$ cat src/rtl/zero_cross_rate_meter_pkg.sv
//------------------------------------------------------------------------------
// audio_meter_pkg : shared types and parameter helpers for the audio meters.
// Revision: 1.0
//------------------------------------------------------------------------------
`default_nettype none

package audio_meter_pkg;

   typedef enum logic [1:0] {
      ST_UNKNOWN = 2'd0,
      ST_POS     = 2'd1,
      ST_NEG     = 2'd2
   } zc_state_t;

   // Left shift that turns a per-window count into Q.NUM_DECIMAL crossings per unit.
   function automatic int calc_shift(input int num_decimal, input int unit_log2,
                                     input int win_log2);
      return num_decimal + unit_log2 - win_log2;
   endfunction

   function automatic longint sat_limit(input int cpc_bits);
      return (longint'(1) << cpc_bits) - longint'(1);
   endfunction

endpackage

`default_nettype wire

$ cat src/rtl/zero_cross_rate_meter_detector.sv
//------------------------------------------------------------------------------
// zero_cross_detector : hysteresis sign tracker, pulses on a POS<->NEG change.
// Revision: 1.0
//------------------------------------------------------------------------------
`default_nettype none

module zero_cross_detector
   import audio_meter_pkg::*;
#(
   parameter int VOL_BITS = 24,
   parameter int HYST     = 256
) (
   input  logic                       clk,
   input  logic                       rst_n,
   input  logic                       sample_valid,
   input  logic signed [VOL_BITS-1:0] sample,
   input  logic                       clear,
   output logic                       crossing
);

   localparam logic signed [VOL_BITS-1:0] HYST_P = VOL_BITS'(HYST);
   localparam logic signed [VOL_BITS-1:0] HYST_N = -HYST_P;

   zc_state_t state_q;
   zc_state_t state_d;

   always_ff @(posedge clk or negedge rst_n) begin
      if (!rst_n) begin
         state_q <= ST_UNKNOWN;
      end else begin
         state_q <= state_d;
      end
   end

   // Samples inside the closed band [-HYST, HYST] never move the state.
   always_comb begin
      state_d  = state_q;
      crossing = 1'b0;
      if (clear) begin
         state_d = ST_UNKNOWN;
      end else if (sample_valid) begin
         if (sample > HYST_P) begin
            state_d  = ST_POS;
            crossing = (state_q == ST_NEG);
         end else if (sample < HYST_N) begin
            state_d  = ST_NEG;
            crossing = (state_q == ST_POS);
         end
      end
   end

endmodule

`default_nettype wire

$ cat src/rtl/zero_cross_rate_meter.sv
//------------------------------------------------------------------------------
// zero_cross_rate_meter : windowed zero-crossing rate, published as fixed-point cpc.
// Revision: 1.0
//------------------------------------------------------------------------------
`default_nettype none

module zero_cross_rate_meter
   import audio_meter_pkg::*;
#(
   parameter int VOL_BITS    = 24,
   parameter int CPC_BITS    = 15,
   parameter int NUM_DECIMAL = 8,
   parameter int WIN_LOG2    = 10,
   parameter int UNIT_LOG2   = 6,
   parameter int HYST        = 256
) (
   input  logic                       clk,
   input  logic                       rst_n,
   input  logic                       sample_valid,
   input  logic signed [VOL_BITS-1:0] sample,
   input  logic                       clear,
   output logic                       cpc_en,
   output logic [CPC_BITS-1:0]        cpc
);

   localparam int SHIFT      = calc_shift(NUM_DECIMAL, UNIT_LOG2, WIN_LOG2);
   localparam int SHIFT_SAFE = (SHIFT < 0) ? 0 : SHIFT;
   localparam int SCALED_W   = WIN_LOG2 + 1 + SHIFT_SAFE;
   localparam logic [CPC_BITS-1:0] SAT_LIMIT = CPC_BITS'(sat_limit(CPC_BITS));

   if (SHIFT < 0) begin : g_shift_check
      $fatal(1, "zero_cross_rate_meter: NUM_DECIMAL+UNIT_LOG2 must be >= WIN_LOG2");
   end

   logic                crossing;
   logic [WIN_LOG2-1:0] win_cnt;
   logic [WIN_LOG2:0]   xcnt;
   logic [WIN_LOG2:0]   xcnt_final;
   logic [SCALED_W-1:0] scaled;
   logic [CPC_BITS-1:0] cpc_next;
   logic                win_end;

   zero_cross_detector #(
      .VOL_BITS (VOL_BITS),
      .HYST     (HYST)
   ) u_detector (
      .clk          (clk),
      .rst_n        (rst_n),
      .sample_valid (sample_valid),
      .sample       (sample),
      .clear        (clear),
      .crossing     (crossing)
   );

   // A crossing on the window-end sample still belongs to this window.
   assign xcnt_final = xcnt + {{WIN_LOG2{1'b0}}, crossing};
   assign win_end    = (win_cnt == {WIN_LOG2{1'b1}});
   assign scaled     = SCALED_W'(xcnt_final) << SHIFT_SAFE;

   if (SCALED_W > CPC_BITS) begin : g_sat
      assign cpc_next = (|scaled[SCALED_W-1:CPC_BITS]) ? SAT_LIMIT : scaled[CPC_BITS-1:0];
   end else begin : g_nosat
      assign cpc_next = CPC_BITS'(scaled);
   end

   always_ff @(posedge clk or negedge rst_n) begin
      if (!rst_n) begin
         win_cnt <= '0;
         xcnt    <= '0;
         cpc     <= '0;
         cpc_en  <= 1'b0;
      end else begin
         cpc_en <= 1'b0;
         if (clear) begin
            win_cnt <= '0;
            xcnt    <= '0;
         end else if (sample_valid) begin
            win_cnt <= win_cnt + 1'b1;
            if (win_end) begin
               xcnt   <= '0;
               cpc    <= cpc_next;
               cpc_en <= 1'b1;
            end else begin
               xcnt <= xcnt_final;
            end
         end
      end
   end

endmodule

`default_nettype wire

$ cat config.mk
export PLATFORM = asap7
export DESIGN_NAME = zero_cross_rate_meter
export DESIGN_NICKNAME = d
export VERILOG_FILES = /design/src/rtl/zero_cross_rate_meter_pkg.sv /design/src/rtl/zero_cross_rate_meter_detector.sv /design/src/rtl/zero_cross_rate_meter.sv
export SDC_FILE = /design/constraint.sdc
export NUM_CORES = 1
export LEC_CHECK = 0
export BUFFER_PORTS_ARGS = -buffer_cell BUFx2_ASAP7_75t_R
export CAP_MARGIN = 30
export CORE_UTILIZATION = 57
export CORNER = BC
export DETAILED_ROUTE_END_ITERATION = 10
export GPL_TIMING_DRIVEN = 0
export PLACE_DENSITY = 0.82
export SLEW_MARGIN = 10
export SYNTH_ARGS = -nofsm -noshare
export SYNTH_HDL_FRONTEND = slang
export SYNTH_SLANG_ARGS = --single-unit
$ cat constraint.sdc
# times in ps, capacitances in fF
create_clock -name clk -period 300 [get_ports clk]
set_clock_uncertainty 5 [all_clocks]
set_input_delay 60 -clock clk [delete_from_list [all_inputs] [get_ports clk]]
set_output_delay 60 -clock clk [all_outputs]
set_load 0.5 [all_outputs]
==> results of run 1 <==
## placed cells by master, fill, tap and decap left out, types with 4 or more instances in the layout
cell type,instances
BUFx2,53
DFFASRHQNx1,35
TIEHIx1,35
INVx1,27
OA211x2,17
NAND2x1,17
OR3x1,16
AND2x2,16
NOR2x1,12
AND3x1,12
OR4x1,10
AND4x1,9
AO21x1,9
OR2x2,6
OAI21x1,4
TIELOx1,4
## sequential cells by signal, summed over array words and instances, names as in the netlist
name and cells:
win_cnt 10, xcnt 11, cpc 11, cpc_en 1, u_detector.state_q 2
## metrics by stage
stage	power [mW]	hold slack [ps]	worst slack (ps)	util [%]
after global routing	0.2775	22.29	42.38	71.90
after floorplan	0.1405	36.88	58.70	-
after global placement	0.1569	38.46	33.75	70.48
after CTS	0.2699	23.56	48.16	71.90
final	0.2687	23.58	47.08	71.90
after detailed placement	0.1576	40.76	33.69	70.48
## where the power goes
part           internal [mW]  leakage, nW  switching (mW)
registers              0.109         3.66         0.00246
clock network         0.0497        0.576          0.0647
logic                 0.0184         16.4          0.0238
total                  0.178         20.7          0.0910
## cell families after synthesis
group | Yosys count | synth area share [%]
and+or+nand+nor | 108 | 30.97
AOI/OAI and AO/OA | 45 | 17.18
buffers and inverters | 43 | 7.957
DFF | 35 | 41.14
xor gates and xnor gates | 5 | 2.486
other | 2 | 0.2712
## worst register-to-register path: stages, from the launching register on
cell         delay [ps]
DFFASRHQNx1          61
OR3x1                30
BUFx6f               17
OR3x2                31
OR2x2                22
OR3x2                31
OR4x1                28
OA211x2              26
## per-layer routing
metal	up-vias	global-route usage (%)	wire length, um
M7	-	0	0
M6	0	0	0
M5	0	2.783	15
M4	14	3.583	70
M3	165	17.64	303
M2	1313	20.00	226
M1	956	-	-
## final timing paths
kind,start,endpoint,slack [ps],cells after the start
setup / recovery,xcnt[3],cpc[14],47,7
hold / removal,clear,u_detector.state_q[0],24,2
setup reg to reg,xcnt[3],cpc[14],47,7
hold reg to reg,cpc[12],cpc[12],40,1
max in group asynchronous,rst_n,xcnt[10],230,1
min in group asynchronous,rst_n,win_cnt[2],29,1
## area by class of cell
class	count	area (um2)
tie	39	1.706
timing repair buffer	39	2.843
sequential	35	13.27
multi-input combinational	158	16.33
fill	312	15.27
inverter	28	1.239
clock buffer	6	0.5978
tap	54	1.575
clock inverter	2	0.1750
buffer	15	1.327
==> out/metrics.csv, run 1 <==
stage,metric,value,unit
outcome,status,"complete, no violations",
critical_path,crit_path_top_delay_cell,DFFASRHQNx1,
clock_network,cts_root_buffer,BUFx2,
floorplanning,die_x,9.522,um
floorplanning,die_area,90.67,um2
floorplanning,core-area,54.33,um2
synth,syn_avg_cell_area,0.1355,um2
floorplanning,initial_utilization,59.37,%
clock_network,cts-hold-fix-buffers,0,
sta,slew_headroom,62.40,%
clock_network,htree_levels,2,
critical_path,arrival,284,ps
cells_and_area,num_antenna_cells,0,
grt,overflow,0,
synth,synth_top_area_cell,DFFASRHQNx1,
route,drc,0,
clock_network,cts_inserted_buffers,5,
cells_and_area,nets,349,
clock_network,cts_tree,done,
synth,synthCells,238,
synth,synth_cell_types,35,
grt,grt_pass1_vias,2353,
critical_path,cp_cell_sequence,"OR3x1, BUFx6f, OR3x2, OR2x2, OR3x2, OR4x1, OA211x2",
synth,synth-async-reset-ratio,100.0,%
critical_path,worst-path-max-fanout,7,
critical_path,cp_top_family,simple AND/OR/NAND/NOR gates,
sta,rsz0062_at_grt,no,
route,routedWlPerCell,1.638,um
power,ir_drop,1994,uV
sta,worst_pin_slew,120.3,ps
cells_and_area,design_area,39.06,um2
critical_path,crit_top_cell,OR3x2,
synth,synth_warnings,1,
sta,hold_viol_final,0,
synth,synth.top_cell.area_share,41.14,%
placed_design,postPlaceCellArea,38.29,um2
placed_design,port_buffers,39,
clock_network,cts_setup_buffers,0,
grt,gr-usage-all-layers,8.982,%
sta,fmax,3.954,GHz
placed_design,dp_cells,368,
grt,grt_pass1_wl,1048,um
clock_network,worstSkewPairLatency,40,ps
floorplanning,std_cell_rows,27,
critical_path,max_stage_delay,61,ps
cells_and_area,fin_cells,376,
placed_design,dp_hpwl,477.1,um
power,leakage,20.67,nW
power,power_density,6880,nW/um2
route,drtPass1Iterations,4,
critical_path,cp-start-kind,flop,
synth,yosysMostFrequentCell,DFFASRHQNx1,
run,cap_viol_max_count,0,
critical_path,end_kind,flop,
route,final_antenna_net_count,0,
clock_network,cts_max_path_buffers,2,
synth,synthTopCellsByArea,"DFFASRHQNx1 (41%), OA211x2 (6.1%), NAND2x1 (4.6%), AND2x2 (4.3%), OR3x1 (4.3%)",
grt,grt_max_degree,36,
critical_path,crit_required,332,ps
sta,setup_viol,0,
sta,slew_viol_final,0,
route,vias,2448,
floorplanning,die_h,9.522,um
clock_network,post_cts_resized,0,
cells_and_area,drive_above_1_share,36.65,%
sta,min_period_over_period,84.31,%
clock_network,path_clk_slew,25,ps
synth,synth_seq_cells,35,
synth,synth-seq-area-share,41.14,%
critical_path,critical_path_class,flop to flop,
placed_design,place_congestion,0.5488,
synth,netlist_area,32.25,um2
critical_path,crit_buf_inv,1,
worst_hold_path,hold_class,primary input to flop,
synth,ys.flop_type,DFFASRHQNx1,
synth,synth_common_cells,"DFFASRHQNx1 (35), INVx1 (27), NAND2x1 (17), OA211x2 (17)",
sta,final.min_clock_period,252.9,ps
route,drt-initial-drc-count,86,
cells_and_area,area_delta_synth_final,21.11,%
floorplanning,io_pins,44,
route,vias_per_cell,6.511,
clock_network,cts_sinks,35,
sta,finalSetupTns,0,ps
route,routed_wl,616,um
Note: power is estimated with default switching activity, not from simulation.
==> run 2: changes to the inputs <==
Settings changed: ABC_AREA from default to 1, CORE_UTILIZATION 57 to 56, PLACE_DENSITY 0.82 to 0.81.
Clock period 300 ps to 250 ps, I/O delays scaled along.
==> out/metrics.csv, run 2 <==
stage,metric,value,unit
outcome,status,"complete, no violations",
synth,ys.flop_type,DFFASRHQNx1,
worst_hold_path,holdPathEnd,win_cnt[6],
power,switching_share,32.86,%
floorplanning,die_x,9.450,um
power,ir_drop,2184,uV
floorplanning,core-area,53.93,um2
critical_path,cp-start-kind,flop,
critical_path,critical_path_class,flop to flop,
power,p_int,206.0,uW
route,wl_m2,170,um
floorplanning,die_h,9.450,um
sta,min_period_over_period,97.23,%
grt,gr-usage-all-layers,7.150,%
worst_hold_path,hold_class,primary input to flop,
sta,final.min_clock_period,243.1,ps
cells_and_area,fin_util,70.45,%
sta,hold_viol_final,0,
route,drt-initial-drc-count,69,
power,clkPwrFrac,43.1,%
synth,netlist_area,31.09,um2
synth,synth-async-reset-ratio,100.0,%
placed_design,place_congestion,0.5050,
sta,setup_viol,0,
grt,grt_pass1_vias,2003,
placed_design,dp_hpwl,400.1,um
route,route.m3.wl,245,um
placed_design,dp_cells,362,
sta,worst_slack,6.915,ps
critical_path,worst-path-max-fanout,10,
sta,slew_headroom,65.47,%
critical_path,r2r_end,cpc[13],
power,power_density,8077,nW/um2
synth,synth_common_cells,"INVx1 (46), DFFASRHQNx1 (35), NAND2x1 (25), NOR2x1 (24), OAI21x1 (14)",
cells_and_area,drive_above_1_share,28.53,%
clock_network,worstSkewPairLatency,38,ps
critical_path,end_kind,flop,
clock_network,cts_tree,done,
floorplanning,std_cell_rows,27,
sta,worst_pin_slew,110.5,ps
clock_network,cts-hold-fix-buffers,0,
sta,fmax,4.114,GHz
synth,yosysMostFrequentCell,INVx1,
clock_network,cts_root_buffer,BUFx2,
synth,synthCells,234,
clock_network,cts_sinks,35,
grt,grt_pass1_wl,832,um
floorplanning,io_pins,44,
cells_and_area,nets,346,
power,leakage,19.05,nW
clock_network,cts_max_path_buffers,2,
cells_and_area,layout_commonest_cell,BUFx2,
sta,finalSetupTns,0,ps
route,routed_wl,491,um
synth,synth_top_area_cell,DFFASRHQNx1,
synth,synth.top_cell.area_share,42.68,%
route,wl_m4,46,um
critical_path,r2r_start,win_cnt[0],
sta,slew_viol_final,0,
power,combPwrFrac,15.6,%
power,seqPwrFrac,41.3,%
synth,synth_cell_types,38,
clock_network,path_clk_slew,23,ps
cells_and_area,num_antenna_cells,0,
worst_hold_path,hp-start,clear,
floorplanning,die_area,89.30,um2
critical_path,reg2reg_depth,10,
cells_and_area,final_cell_mix,"BUFx2 (48), INVx1 (45), DFFASRHQNx1 (35), TIEHIx1 (35), NAND2x1 (25)",
critical_path,r2r_slack,7,ps
clock_network,cts_inserted_buffers,5,
clock_network,htree_levels,2,
grt,overflow,0,
cells_and_area,fin_cells,373,
cells_and_area,area_delta_synth_final,22.23,%
route,vias,2116,
route,final_antenna_net_count,0,
placed_design,preCtsSetupSlack,5.976,ps
route,vias_per_cell,5.673,
sta,rsz0062_at_grt,no,
route,drtPass1Iterations,3,
grt,grt_max_degree,36,
sta,whs,16.79,ps
placed_design,port_buffers,37,
critical_path,startpoint,win_cnt[0],
synth,synth_seq_cells,35,
floorplanning,initial_utilization,57.64,%
synth,synth_warnings,1,
cells_and_area,reg_top3,"cpc x11, xcnt x11, win_cnt x10",
synth,synth-seq-area-share,42.68,%
power,p_sw,100.9,uW
route,routedWlPerCell,1.316,um
power,power.total,306.9,uW
placed_design,postPlaceCellArea,36.97,um2
critical_path,crit_required,271,ps
synth,syn_avg_cell_area,0.1328,um2
synth,synthTopCellsByArea,"DFFASRHQNx1 (43%), NAND2x1 (7.0%), NOR2x1 (6.8%), INVx1 (6.5%), OAI21x1 (5.3%)",
route,drc,0,
worst_hold_path,worstHoldPathCells,2,
critical_path,arrival,265,ps
run,cap_viol_max_count,0,
cells_and_area,design_area,38.00,um2
run 2: worst max-delay path by stage:
stage	endpoint	depth (start not counted)
2_1_floorplan	cpc[13]	10
3_3_place_gp	xcnt[5]	12
3_5_place_dp	xcnt[5]	12
4_1_cts	cpc[11]	9
5_1_grt	cpc[14]	10
6_report	cpc[13]	10
run 2: logic make-up after synthesis:
kind of cell | share of synthesized area [%]
flip-flops | 42.68
AND/OR/NAND/NOR | 27.53
other | 0.2814
XOR/XNOR | 2.580
buffers and inverters | 9.803
AO/OA/AOI/OAI | 17.12
run 2: cell type report:
type                    instances  area [um2]
repair buffers                 40       2.960
plain buffers                   7      0.7582
clock buffers                   8      0.7436
flip-flops and latches         35       13.27
tie cells                      39       1.706
fillers                       310       15.94
multi-input cells             140       14.68
well taps                      54       1.575
inverters                      50       2.304
run 2: repair_timing:
item	4_1_cts	5_1_grt
gates resized for setup	0	1
endpoints found under the hold margin	0	0
setup endpoints to repair	0	3
setup buffers	0	3
run 2: per-layer routing:
layer  track usage, %  vias to the layer above  share of wire, %
M7                  0                        -                 0
M6                  0                        0                 0
M5              2.417                        0               5.5
M4              3.099                       32               9.4
M3              14.94                      114                50
M2              14.41                     1113                35
M1                  -                      857                 -
run 2: power by group through the flow:
stage / Sequential (mW) / Combinational [mW] / Clock, mW
floorplan: 0.131 / 0.0295 / 0
global placement: 0.131 / 0.0463 / 0
detailed placement: 0.131 / 0.0467 / 0
CTS: 0.127 / 0.0468 / 0.133
global route: 0.127 / 0.0507 / 0.138
finish: 0.127 / 0.0478 / 0.132
run 2: critical path, stage by stage, from the launching register on:
cell and delay [ps]:
DFFASRHQNx1 58, NOR2x2 13, INVx2 6, OR5x1 33
NOR2x1 15, AND3x2 25, AND2x4 18, NAND2x2 13
BUFx12f 19, AND2x4 15, AOI21x1 8
==> run 3: changes to the inputs <==
Settings changed: BUFFER_PORTS_ARGS -buffer_cell BUFx2_ASAP7_75t_R to -buffer_cell BUFx4_ASAP7_75t_R, CORE_MARGIN from default to 1.
==> out/metrics.csv, run 3 (synthesis results as in run 2) <==
stage,metric,value,unit
run,cap_viol_max_count,0,
grt,overflow,0,
route,wl_m2,179,um
clock_network,path_clk_slew,25,ps
cells_and_area,reg_top3,"cpc x11, xcnt x11, win_cnt x10",
power,clkPwrFrac,45.1,%
worst_hold_path,hold_class,primary input to async pin,
critical_path,crit_buf_inv,2,
sta,setup_viol,0,
cells_and_area,nets,345,
critical_path,crit_required,271,ps
cells_and_area,design_area,39.09,um2
power,leakage,20.50,nW
route,vias,2112,
clock_network,cts_root_buffer,BUFx2,
critical_path,startpoint,win_cnt[1],
power,seqPwrFrac,38.6,%
sta,min_period_over_period,97.63,%
sta,fmax,4.097,GHz
floorplanning,io_pins,44,
power,switching_share,32.50,%
power,power_density,8391,nW/um2
floorplanning,std_cell_rows,27,
floorplanning,core-area,53.93,um2
critical_path,worst-path-max-fanout,10,
cells_and_area,drive_above_1_share,28.30,%
critical_path,reg2reg_depth,10,
outcome,status,"complete, no violations",
critical_path,cp_top_family,simple AND/OR/NAND/NOR gates,
route,routedWlPerCell,1.331,um
power,p_sw,106.6,uW
route,route.m3.wl,244,um
critical_path,crit_cells,10,
grt,grt_pass1_vias,2001,
clock_network,cts_sinks,35,
sta,slew_headroom,78.10,%
grt,grtUsagem3,14.16,%
route,wl_m4,44,um
sta,worst_pin_slew,70.08,ps
power,ir_drop,3762,uV
clock_network,cts_inserted_buffers,5,
route,routed_wl,495,um
cells_and_area,num_antenna_cells,0,
floorplanning,initial_utilization,57.64,%
critical_path,cp-start-kind,flop,
floorplanning,die_x,9.450,um
route,drtPass1Iterations,4,
route,drt-initial-drc-count,33,
critical_path,cp_cell_sequence,"NOR2x2, INVx2, OR5x1, NOR2x1, AND3x2, AND2x4, NAND2x2, BUFx12f, AND2x4, AOI21x1",
sta,final.min_clock_period,244.1,ps
critical_path,r2r_end,cpc[14],
placed_design,postPlaceCellArea,38.05,um2
sta,worst_slack,5.930,ps
critical_path,arrival,265,ps
clock_network,htree_levels,2,
cells_and_area,area_delta_synth_final,25.75,%
grt,globalRoute.busiestLayer,M2,
critical_path,crit_path_top_delay_cell,DFFASRHQNx1,
power,combPwrFrac,16.2,%
critical_path,max_stage_delay,57,ps
floorplanning,die_h,9.450,um
placed_design,preCtsSetupSlack,0.7568,ps
grt,grt_max_degree,36,
cells_and_area,final_cell_mix,"INVx1 (45), BUFx4 (37), DFFASRHQNx1 (35), TIEHIx1 (35), NAND2x1 (25)",
critical_path,critical_path_class,flop to flop,
floorplanning,die_area,89.30,um2
clock_network,cts_tree,done,
grt,grtUsagem4,2.914,%
power,p_int,221.4,uW
route,drc,0,
placed_design,dp_hpwl,393.4,um
critical_path,crit_top_cell,AND2x4,
route,vias_per_cell,5.677,
grt,gr-usage-all-layers,7.016,%
placed_design,place_congestion,0.5017,
grt,use_m2,14.55,%
critical_path,r2r_slack,6,ps
grt,grt_pass1_wl,820,um
sta,hold_viol_final,0,
critical_path,cp-endpoint,cpc[14],
route,final_antenna_net_count,0,
critical_path,r2r_start,win_cnt[1],
sta,slew_viol_final,0,
critical_path,end_kind,flop,
clock_network,worstSkewPairLatency,39,ps
clock_network,cts_max_path_buffers,2,
placed_design,port_buffers,37,
cells_and_area,layout_commonest_cell,INVx1,
clock_network,cts-hold-fix-buffers,0,
==> run 3: cell count changes in the layout (fill, tap and decap cells not counted), sizes merged <==
cell | before | now
INV | 50 | 51
BUF | 55 | 53
==> run 3: worst register-to-register path, stage by stage (launching register included) <==
cell	delay, ps
DFFASRHQNx1	57
NOR2x2	14
INVx2	6
OR5x1	33
NOR2x1	14
AND3x2	25
AND2x4	18
NAND2x2	14
BUFx12f	21
AND2x4	16
AOI21x1	8
==> run 3: worst min path at each step <==
stage / end / slack [ps] / depth (start not counted)
after floorplan: cpc[10] / 28 / 0
after global placement: u_detector.state_q[0] / 32 / 1
after detailed placement: u_detector.state_q[0] / 33 / 1
after CTS: win_cnt[9] / 16 / 1
after global routing: win_cnt[8] / 15 / 1
final: win_cnt[6] / 15 / 1
==> run 3: through the flow <==
step                      util, %  instances  hold WS [ps]  total power [mW]  setup TNS [ps]
after floorplan                 -        271         28.10            0.1604               0
after global placement      70.56        362         32.22            0.1827               0
after detailed placement    70.56        362         32.75            0.1830               0
after CTS                   72.13        370         15.70            0.3266               0
after global routing        72.48        372         14.62            0.3362          -2.027
final                       72.48        372         14.82            0.3280               0
==> run 3: timing repair <==
action,CTS,global route
setup buffers,0,2
endpoints found under the setup margin,0,4
resized for setup,0,1
==> run 3: final cells by class <==
| class | instances | area, um2 |
|---|---|---|
| well taps | 54 | 1.575 |
| inverters | 50 | 2.304 |
| repair buffers | 39 | 3.951 |
| flip-flops and latches | 35 | 13.27 |
| fillers | 290 | 14.84 |
| multi-input cells | 140 | 14.68 |
| tie cells | 39 | 1.706 |
| clock buffers | 7 | 0.7727 |
| clock inverters | 1 | 0.07290 |
| plain buffers | 7 | 0.7582 |
==> run 3: metal layers <==
layer	vias to the layer above	part of all wire [%]
M1	855	-
M4	33	8.9
M7	-	0
M2	1128	36
M6	0	0
M5	0	5.3
M3	96	49
==> run 3: power by group through the flow <==
| stage | clock network [mW] | registers, mW | logic (mW) |
|---|---|---|---|
| 2_1_floorplan | 0 | 0.131 | 0.0295 |
| 3_3_place_gp | 0 | 0.131 | 0.0517 |
| 3_5_place_dp | 0 | 0.131 | 0.0519 |
| 4_1_cts | 0.148 | 0.127 | 0.0519 |
| 5_1_grt | 0.153 | 0.127 | 0.0561 |
| 6_report | 0.148 | 0.127 | 0.0533 |
